--- config.mk ---
export PLATFORM = asap7
export DESIGN_NAME = bus_arbiter
export DESIGN_NICKNAME = d
export VERILOG_FILES = /design/src/rtl/bus_arbiter_pkg.sv /design/src/rtl/bus_arbiter_rr.sv /design/src/rtl/bus_arbiter.sv
export SDC_FILE = /design/constraint.sdc
export NUM_CORES = 1
export LEC_CHECK = 0
export BUFFER_PORTS_ARGS = -buffer_cell BUFx2_ASAP7_75t_R
export CORE_AREA = 2 2 16.2 16.4
export CORNER = BC
export CTS_BUF_LIST = BUFx2_ASAP7_75t_R
export DETAILED_ROUTE_END_ITERATION = 8
export DIE_AREA = 0 0 18.2 18.4
export PLACE_DENSITY_LB_ADDON = 0.25
export SETUP_SLACK_MARGIN = 15.0
export SLEW_MARGIN = 20
export SYNTH_ARGS = -nofsm -noshare
export SYNTH_HDL_FRONTEND = slang
export SYNTH_HIERARCHICAL = 1
export SYNTH_MINIMUM_KEEP_SIZE = 0
export SYNTH_SLANG_ARGS = --single-unit
export TNS_END_PERCENT = 5
--- constraint.sdc ---
# times in ps, capacitances in fF
create_clock -name g_clk -period 440 [get_ports g_clk]
set_clock_uncertainty 10 [all_clocks]
set_input_delay 22 -clock g_clk [delete_from_list [all_inputs] [get_ports g_clk]]
set_output_delay 22 -clock g_clk [all_outputs]
set_load 1 [all_outputs]
--- src/rtl/bus_arbiter_pkg.sv ---
// bus_arbiter_pkg: shared types and constants for the data-bus arbiter.
// State/slave-select encodings, parameter defaults, latched request bundle.
package bus_arbiter_pkg;

    typedef enum logic [1:0] {
        IDLE = 2'd0,
        BUSY = 2'd1,
        RESP = 2'd2
    } state_t;

    typedef enum logic {
        SEL_DM = 1'b0,
        SEL_IO = 1'b1
    } sel_t;

    localparam logic [15:0] IO_BASE_DEF  = 16'hFFFF;
    localparam logic [31:0] ERR_DATA_DEF = 32'hDEADBEEF;
    localparam int          TIMEOUT_DEF  = 15;
    localparam int          CNT_W        = 8;

    typedef struct packed {
        logic [31:0] addr;
        logic [31:0] wdata;
        logic        write;
        logic        grant;
        sel_t        sel;
    } req_t;

    function automatic sel_t decode_sel(
        input logic [31:0] addr,
        input logic [15:0] io_base
    );
        return (addr[31:16] == io_base) ? SEL_IO : SEL_DM;
    endfunction

endpackage

--- src/rtl/bus_arbiter_rr.sv ---
// rr_arbiter2: two-requester round-robin grant with a last_grant register.
// Ports: clk, rst_n, req[1:0], update/upd_grant in; gnt_valid, gnt_idx, last_grant out.
module rr_arbiter2 (
    input  logic       clk,
    input  logic       rst_n,
    input  logic [1:0] req,
    input  logic       update,
    input  logic       upd_grant,
    output logic       gnt_valid,
    output logic       gnt_idx,
    output logic       last_grant
);

    // Reset to 1 so master 0 wins the first contested arbitration.
    always_ff @(posedge clk or negedge rst_n) begin
        if (!rst_n) begin
            last_grant <= 1'b1;
        end else if (update) begin
            last_grant <= upd_grant;
        end
    end

    always_comb begin
        gnt_valid = |req;
        gnt_idx   = 1'b0;
        unique case (1'b1)
            (req == 2'b11): gnt_idx = ~last_grant;
            (req == 2'b10): gnt_idx = 1'b1;
            default:        gnt_idx = 1'b0;
        endcase
    end

endmodule

--- src/rtl/bus_arbiter.sv ---
// bus_arbiter: two-master/two-slave data-bus arbiter with timeout watchdog.
// Ports: g_clk, g_rst_n; m0_*/m1_* master side; dm_*/io_* slave side.
module bus_arbiter
    import bus_arbiter_pkg::*;
#(
    parameter logic [15:0] IO_BASE  = IO_BASE_DEF,
    parameter int          TIMEOUT  = TIMEOUT_DEF,
    parameter logic [31:0] ERR_DATA = ERR_DATA_DEF
) (
    input  logic        g_clk,
    input  logic        g_rst_n,

    input  logic        m0_read,
    input  logic        m0_write,
    input  logic [31:0] m0_addr,
    input  logic [31:0] m0_wdata,
    output logic [31:0] m0_rdata,
    output logic        m0_ready,
    output logic        m0_err,

    input  logic        m1_read,
    input  logic        m1_write,
    input  logic [31:0] m1_addr,
    input  logic [31:0] m1_wdata,
    output logic [31:0] m1_rdata,
    output logic        m1_ready,
    output logic        m1_err,

    output logic        dm_read,
    output logic        dm_write,
    output logic [31:0] dm_addr,
    output logic [31:0] dm_wdata,
    input  logic [31:0] dm_rdata,
    input  logic        dm_ready,

    output logic        io_read,
    output logic        io_write,
    output logic [31:0] io_addr,
    output logic [31:0] io_wdata,
    input  logic [31:0] io_rdata,
    input  logic        io_ready
);

    localparam logic [CNT_W-1:0] TMO = CNT_W'(TIMEOUT);

    state_t            state;
    req_t              req_q;
    logic [CNT_W-1:0]  cnt;
    logic              err_q;
    logic [31:0]       rdata_q;

    logic        gnt_valid;
    logic        gnt_idx;
    logic        last_grant;
    logic [31:0] gnt_addr;
    logic [31:0] gnt_wdata;
    logic        gnt_write;

    logic        busy;
    logic        resp;
    logic        dm_sel;
    logic        io_sel;
    logic        slv_ready;
    logic [31:0] slv_rdata;

    rr_arbiter2 u_rr (
        .clk        (g_clk),
        .rst_n      (g_rst_n),
        .req        ({m1_read | m1_write,
                      m0_read | m0_write}),
        .update     (resp),
        .upd_grant  (req_q.grant),
        .gnt_valid  (gnt_valid),
        .gnt_idx    (gnt_idx),
        .last_grant (last_grant)
    );

    assign gnt_addr  = gnt_idx ? m1_addr  : m0_addr;
    assign gnt_wdata = gnt_idx ? m1_wdata : m0_wdata;
    // Write wins when a master raises both strobes.
    assign gnt_write = gnt_idx ? m1_write : m0_write;

    assign busy   = (state == BUSY);
    assign resp   = (state == RESP);
    assign dm_sel = busy && (req_q.sel == SEL_DM);
    assign io_sel = busy && (req_q.sel == SEL_IO);

    assign slv_ready = (req_q.sel == SEL_IO) ? io_ready : dm_ready;
    assign slv_rdata = (req_q.sel == SEL_IO) ? io_rdata : dm_rdata;

    always_ff @(posedge g_clk or negedge g_rst_n) begin
        if (!g_rst_n) begin
            state   <= IDLE;
            req_q   <= '0;
            cnt     <= '0;
            err_q   <= 1'b0;
            rdata_q <= '0;
        end else begin
            case (state)
                IDLE: begin
                    if (gnt_valid) begin
                        req_q.grant <= gnt_idx;
                        req_q.addr  <= gnt_addr;
                        req_q.wdata <= gnt_wdata;
                        req_q.write <= gnt_write;
                        req_q.sel   <= decode_sel(gnt_addr, IO_BASE);
                        cnt         <= '0;
                        err_q       <= 1'b0;
                        state       <= BUSY;
                    end
                end
                BUSY: begin
                    cnt <= cnt + 1'b1;
                    // Slave ready beats the watchdog in the same cycle.
                    if (slv_ready) begin
                        rdata_q <= slv_rdata;
                        state   <= RESP;
                    end else if (cnt == TMO) begin
                        rdata_q <= ERR_DATA;
                        err_q   <= 1'b1;
                        state   <= RESP;
                    end
                end
                RESP: begin
                    cnt   <= '0;
                    err_q <= 1'b0;
                    state <= IDLE;
                end
                default: state <= IDLE;
            endcase
        end
    end

    assign dm_read  = dm_sel && !req_q.write;
    assign dm_write = dm_sel &&  req_q.write;
    assign dm_addr  = dm_sel ? req_q.addr  : '0;
    assign dm_wdata = dm_sel ? req_q.wdata : '0;

    assign io_read  = io_sel && !req_q.write;
    assign io_write = io_sel &&  req_q.write;
    assign io_addr  = io_sel ? req_q.addr  : '0;
    assign io_wdata = io_sel ? req_q.wdata : '0;

    assign m0_ready = resp && !req_q.grant;
    assign m1_ready = resp &&  req_q.grant;
    assign m0_err   = m0_ready && err_q;
    assign m1_err   = m1_ready && err_q;
    assign m0_rdata = m0_ready ? rdata_q : '0;
    assign m1_rdata = m1_ready ? rdata_q : '0;

endmodule

# Word level (Yosys, flattened, before mapping)
# Index checks and enable logic that the tools add are counted.
[totals]
mem_count = 0
wordCells = 71
ramBits = 0
latch_bits = 0
reg_bits = 111
in_bits = 200
out_inout_bits = 200
romBits = 0
[classes]
multipliers = 0
bitwise_logic = 4
reduce_logical = 21
eq_ne = 10
div = 0
shifts = 0
n_addsub = 1
n_lt_le_gt_ge = 0
n_mux = 25
[ops]
columns = ["operator", "count"]
rows = [
  ["$mux 32", 11],
  ["$pmux 8 s3", 1],
  ["$eq 16x16->1 const B", 1],
  ["$logic_and 1x1->1", 10],
  ["$add 8x1->8 const B", 1],
  ["$eq 8x4->1 const B", 1],
  ["$mux 8", 1],
  ["$reduce_and 2->1", 4],
  ["$eq 2x2->1 const B", 3],
  ["$mux 1", 6],
  ["$mux 2", 3],
  ["$ne 2x2->1 const B", 2],
  ["$pmux 2 s2", 1],
  ["$reduce_and 4->1", 1],
  ["$ne 3x1->1 const B", 1],
  ["$pmux 1 s3", 1],
  ["$reduce_bool 3->1", 1],
  ["$eq 2x1->1 const B", 1],
  ["$logic_not 1->1", 2],
  ["$logic_not 2->1", 1],
  ["$ne 2x1->1 const B", 1],
  ["$not 1->1", 2],
  ["$or 1x1->1", 2],
  ["$pmux 1 s2", 1],
  ["2 further kinds", 2],
]

# Logic depth before layout (Yosys ltp)
[depth]
word_depth = 6
ltp_mapped = 9
mapped_depth_nobuf = 7

# Hierarchy
# The synthesis kept the hierarchy.
[by_module_without_submodules]
columns = ["mod", "n_inst", "seq_area_each_um2", "cells_per_inst", "area_each_um2"]
rows = [
  ["bus_arbiter", 1, 41.699, 821, 106.434],
  ["rr_arbiter2", 1, 0.379, 8, 0.889],
]

# Least setup slack after synthesis
# OpenSTA, ideal clock, no wires.
[synth_timing]
path_kind = "register to register"
from = "register cnt[2]"
to = "register rdata_q[10]"
stages_incl_launch_ff = 7
arrival_time_ps = 185.7
required_time_ps = 414.5
path_slack_ps = 228.8
path_buffers = 2
period_less_slack_ps = 211.2
setup_ps = 15.5
cell_sequence = "DFFASRHQNx1 -> OR4x1 -> OR4x1 -> AO21x1 -> BUFx6f -> BUFx4f -> AOI22x1"
[synth_via]
elab_chain_len = 3
[synth_lines]
columns = ["item", "line_no", "rtl"]
rows = [
  ["from (decl)", "bus_arbiter.sv:48", "logic [CNT_W-1:0] cnt;"],
  ["from (signal assigned)", "bus_arbiter.sv:113", "cnt <= cnt + 1'b1;"],
  ["$eq 8x4->1", "bus_arbiter.sv:118", "end else if (cnt == TMO) begin"],
  ["$reduce_bool 2->1 (no line)", "-", ""],
  ["$reduce_and 2->1 (no line)", "-", ""],
  ["to (signal assigned)", "bus_arbiter.sv:116", "rdata_q <= slv_rdata;"],
  ["to (decl)", "bus_arbiter.sv:50", "logic [31:0] rdata_q;"],
]
# No other way between the ends.
# A chain may end at the register's enable or synchronous reset.

# Worst setup path after layout
[layout_timing]
from = "register state[1]"
to = "output port io_addr[30]"
[layout_via]
elab_chain_len = 3
[layout_lines]
columns = ["item", "line_no", "rtl"]
rows = [
  ["from (decl)", "bus_arbiter.sv:46", "state_t state;"],
  ["from (signal assigned)", "bus_arbiter.sv:93", "state <= IDLE;"],
  ["from (signal assigned)", "bus_arbiter.sv:109", "state <= BUSY;"],
  ["from (signal assigned)", "bus_arbiter.sv:117", "state <= RESP;"],
  ["$eq 2x1->1", "bus_arbiter.sv:83", "assign busy = (state == BUSY);"],
  ["$logic_and 1x1->1", "bus_arbiter.sv:86", "assign io_sel = busy && (req_q.sel == SEL_IO);"],
  ["$mux 32", "bus_arbiter.sv:141", "assign io_addr = io_sel ? req_q.addr : '0;"],
  ["to (decl)", "bus_arbiter.sv:38", "output logic [31:0] io_addr,"],
]
# No other way between the ends.

==> impl_metrics.toml <==
[die]
rows = 52
die_w_um = 18.2
die_y_um = 18.4
ioPinCount = 400
core_area_um2 = 199
die-area_um2 = 335
initial_core_util = 0.540

[critical_path]
critPathKind = "flop to primary output"
worst_path_max_delay_cell = "OR3x2"
critPathArrivalTime_ps = 320
rrSetupSlack_ps = 124
critPathLaunch = "state[1]$_DFFE_PN0P_"
worstPathRequired_ps = 408
startpoint_type = "flop"
cp_top_family = "simple AND/OR/NAND/NOR gates"
worstPathMaxFanout = 38
crit_chain = "INVx1, OR3x2, BUFx3, NOR2x1, BUFx2"
cp-end-kind = "primary output"
critPathMaxStageDelay_ps = 86
r2r-start = "req_q[0]$_DFFE_PN0P_"
crit_buf_inv = 3

[hold_path]
holdCritPathClass = "input pin to asynchronous set/reset pin"

[clock_network]
clockBufferDepth = 2
clock_latency_ps = 52
cts_tree = "built"
clock-sinks = 111
clock-root-buffer = "BUFx2"
ctsResizeCount = 0
numCtsBuffers = 9
htree_levels = 3
cts.clk_slew.worst_paths_ps = 37
postCtsSetupBuffers = 0
ctsHoldBuffers = 283

[timing]
setup_tns_ps = 0
fmax_ghz = 2.84
rsz0062_at_grt = "no"
tightestPinTransition_ps = 173
fin_crit_sh = 0.799
period_needed_ps = 352
drv_slew = 0
finalHoldViolCount = 0
finalSetupViolations = 0
relSlewSlack = 0.458

[routing]
dr.first_iter.drc_count = 359
via_count = 12018
routed-wl-m3_um = 2010
finalWirelength_um = 4230
dr.pass1.iters = 4
final_antenna_net_count = 0
viasPerCell = 6.71
drc = 0
wl_per_cell_um = 2.36
routed-wl-m4_um = 748
wl_m2_um = 1150

[grt]
grt_start_max_net_pins = 89
grt.total_usage = 0.138
globalRouteOverflowTotal = 0
grt_pass1_wl_um = 5880
grt_pass1_vias = 10609

[logic_synthesis]
syn_avg_cell_area_um2 = 0.130
syn_area_um2 = 107
ys_warn_count = 33
syn_inst = 828

[power_and_ir_drop]
p_int_mw = 1.48
p_total_mw = 2.59
ir_drop_mv = 5.36
switching_share = 0.429
switching_power_mw = 1.11
clockPowerShare = 0.065
p_leak_nw = 88.1
power_frac_seq = 0.363
power_density_mw_per_mm2 = 15200
combPwrFrac = 0.573

[status]
outcome = "finished, final reports clean"

[cells_and_area]
utilization = 0.855
postLayoutCellArea_um2 = 170
drive_gt1_frac = 0.555
syn_to_final_growth_pct = 58.3
n_antenna_cell = 0
final_nets = 1883
instances_no_fill = 1791

[place]
place_area_um2 = 140
dp.final_hpwl_um = 2750
port_buffers = 399
dp.cells = 1387
place_congestion = 0.591

[job]
maxCapViolations = 0
-- registers in the layout (all words and copies together), names as in the netlist --
register         count
cnt                  8
rdata_q             32
req_q               67
err_q                1
u_rr/last_grant      1
state                2
-- worst paths after layout --
path,endpoint,cells past startpoint
max in group asynchronous,req_q[20]$_DFFE_PN0P_,4
max reg2reg,rdata_q[25]$_DFFE_PN0P_,7
max,io_addr[30],5
min reg2reg,cnt[7]$_DFFE_PN0P_,1
min,req_q[64]$_DFFE_PN0P_,4
min in group g_clk,req_q[42]$_DFFE_PN0P_,6
-- per-layer routing --
layer,part of all wire,global-route usage
M5,0.075,0.0660
M3,0.48,0.270
M2,0.27,0.269
M6,0.00047,0
M7,0,0
M4,0.18,0.0760
-- worst min-delay path, stage by stage --
cell and delay, ps:
BUFx2 10, BUFx2 11, BUFx2 16, BUFx3 35
-- power groups by stage --
| stage | registers [mW] | clock network, mW | logic [mW] |
|---|---|---|---|
| 3_5_place_dp | 0.935 | 0 | 1.09 |
| 6_report | 0.939 | 0.168 | 1.48 |
| 4_1_cts | 0.924 | 0.162 | 1.35 |
| 3_3_place_gp | 0.934 | 0 | 1.07 |
| 2_1_floorplan | 0.888 | 0 | 0.827 |
| 5_1_grt | 0.946 | 0.177 | 1.54 |
-- per-stage QoR --
step	setup slack [ps]	hold slack, ps
6_report	88.2	2.43
5_1_grt	77.5	-0.642
4_1_cts	95.0	-18.9
3_5_place_dp	150	28.1
3_3_place_gp	154	28.1
2_1_floorplan	229	-13.8
-- final cells by class --
cell class,count,area [um2]
repair buffers,803,59.0
clock buffers,11,0.802
fillers,752,28.8
multi-input cells,560,56.0
inverters,87,3.81
clock inverters,4,0.292
tie cells,111,4.86
well taps,104,3.03
flip-flops and latches,111,42.1
-- cells in the final DEF (no fill, tap or decap), drive strengths merged --
cell         n
AND2        14
AND3         2
AND4         4
AND5         5
AO21        20
AO32         9
AOI21       68
AOI211       1
AOI22       25
BUF        814
DFFASRHQN  111
INV         91
NAND2       70
NOR2       200
OA21         7
OA211       65
OAI21       30
OR2         29
OR3          8
OR4          2
OR5          1
TIEHI      111
(Power assumes the default switching activity.)
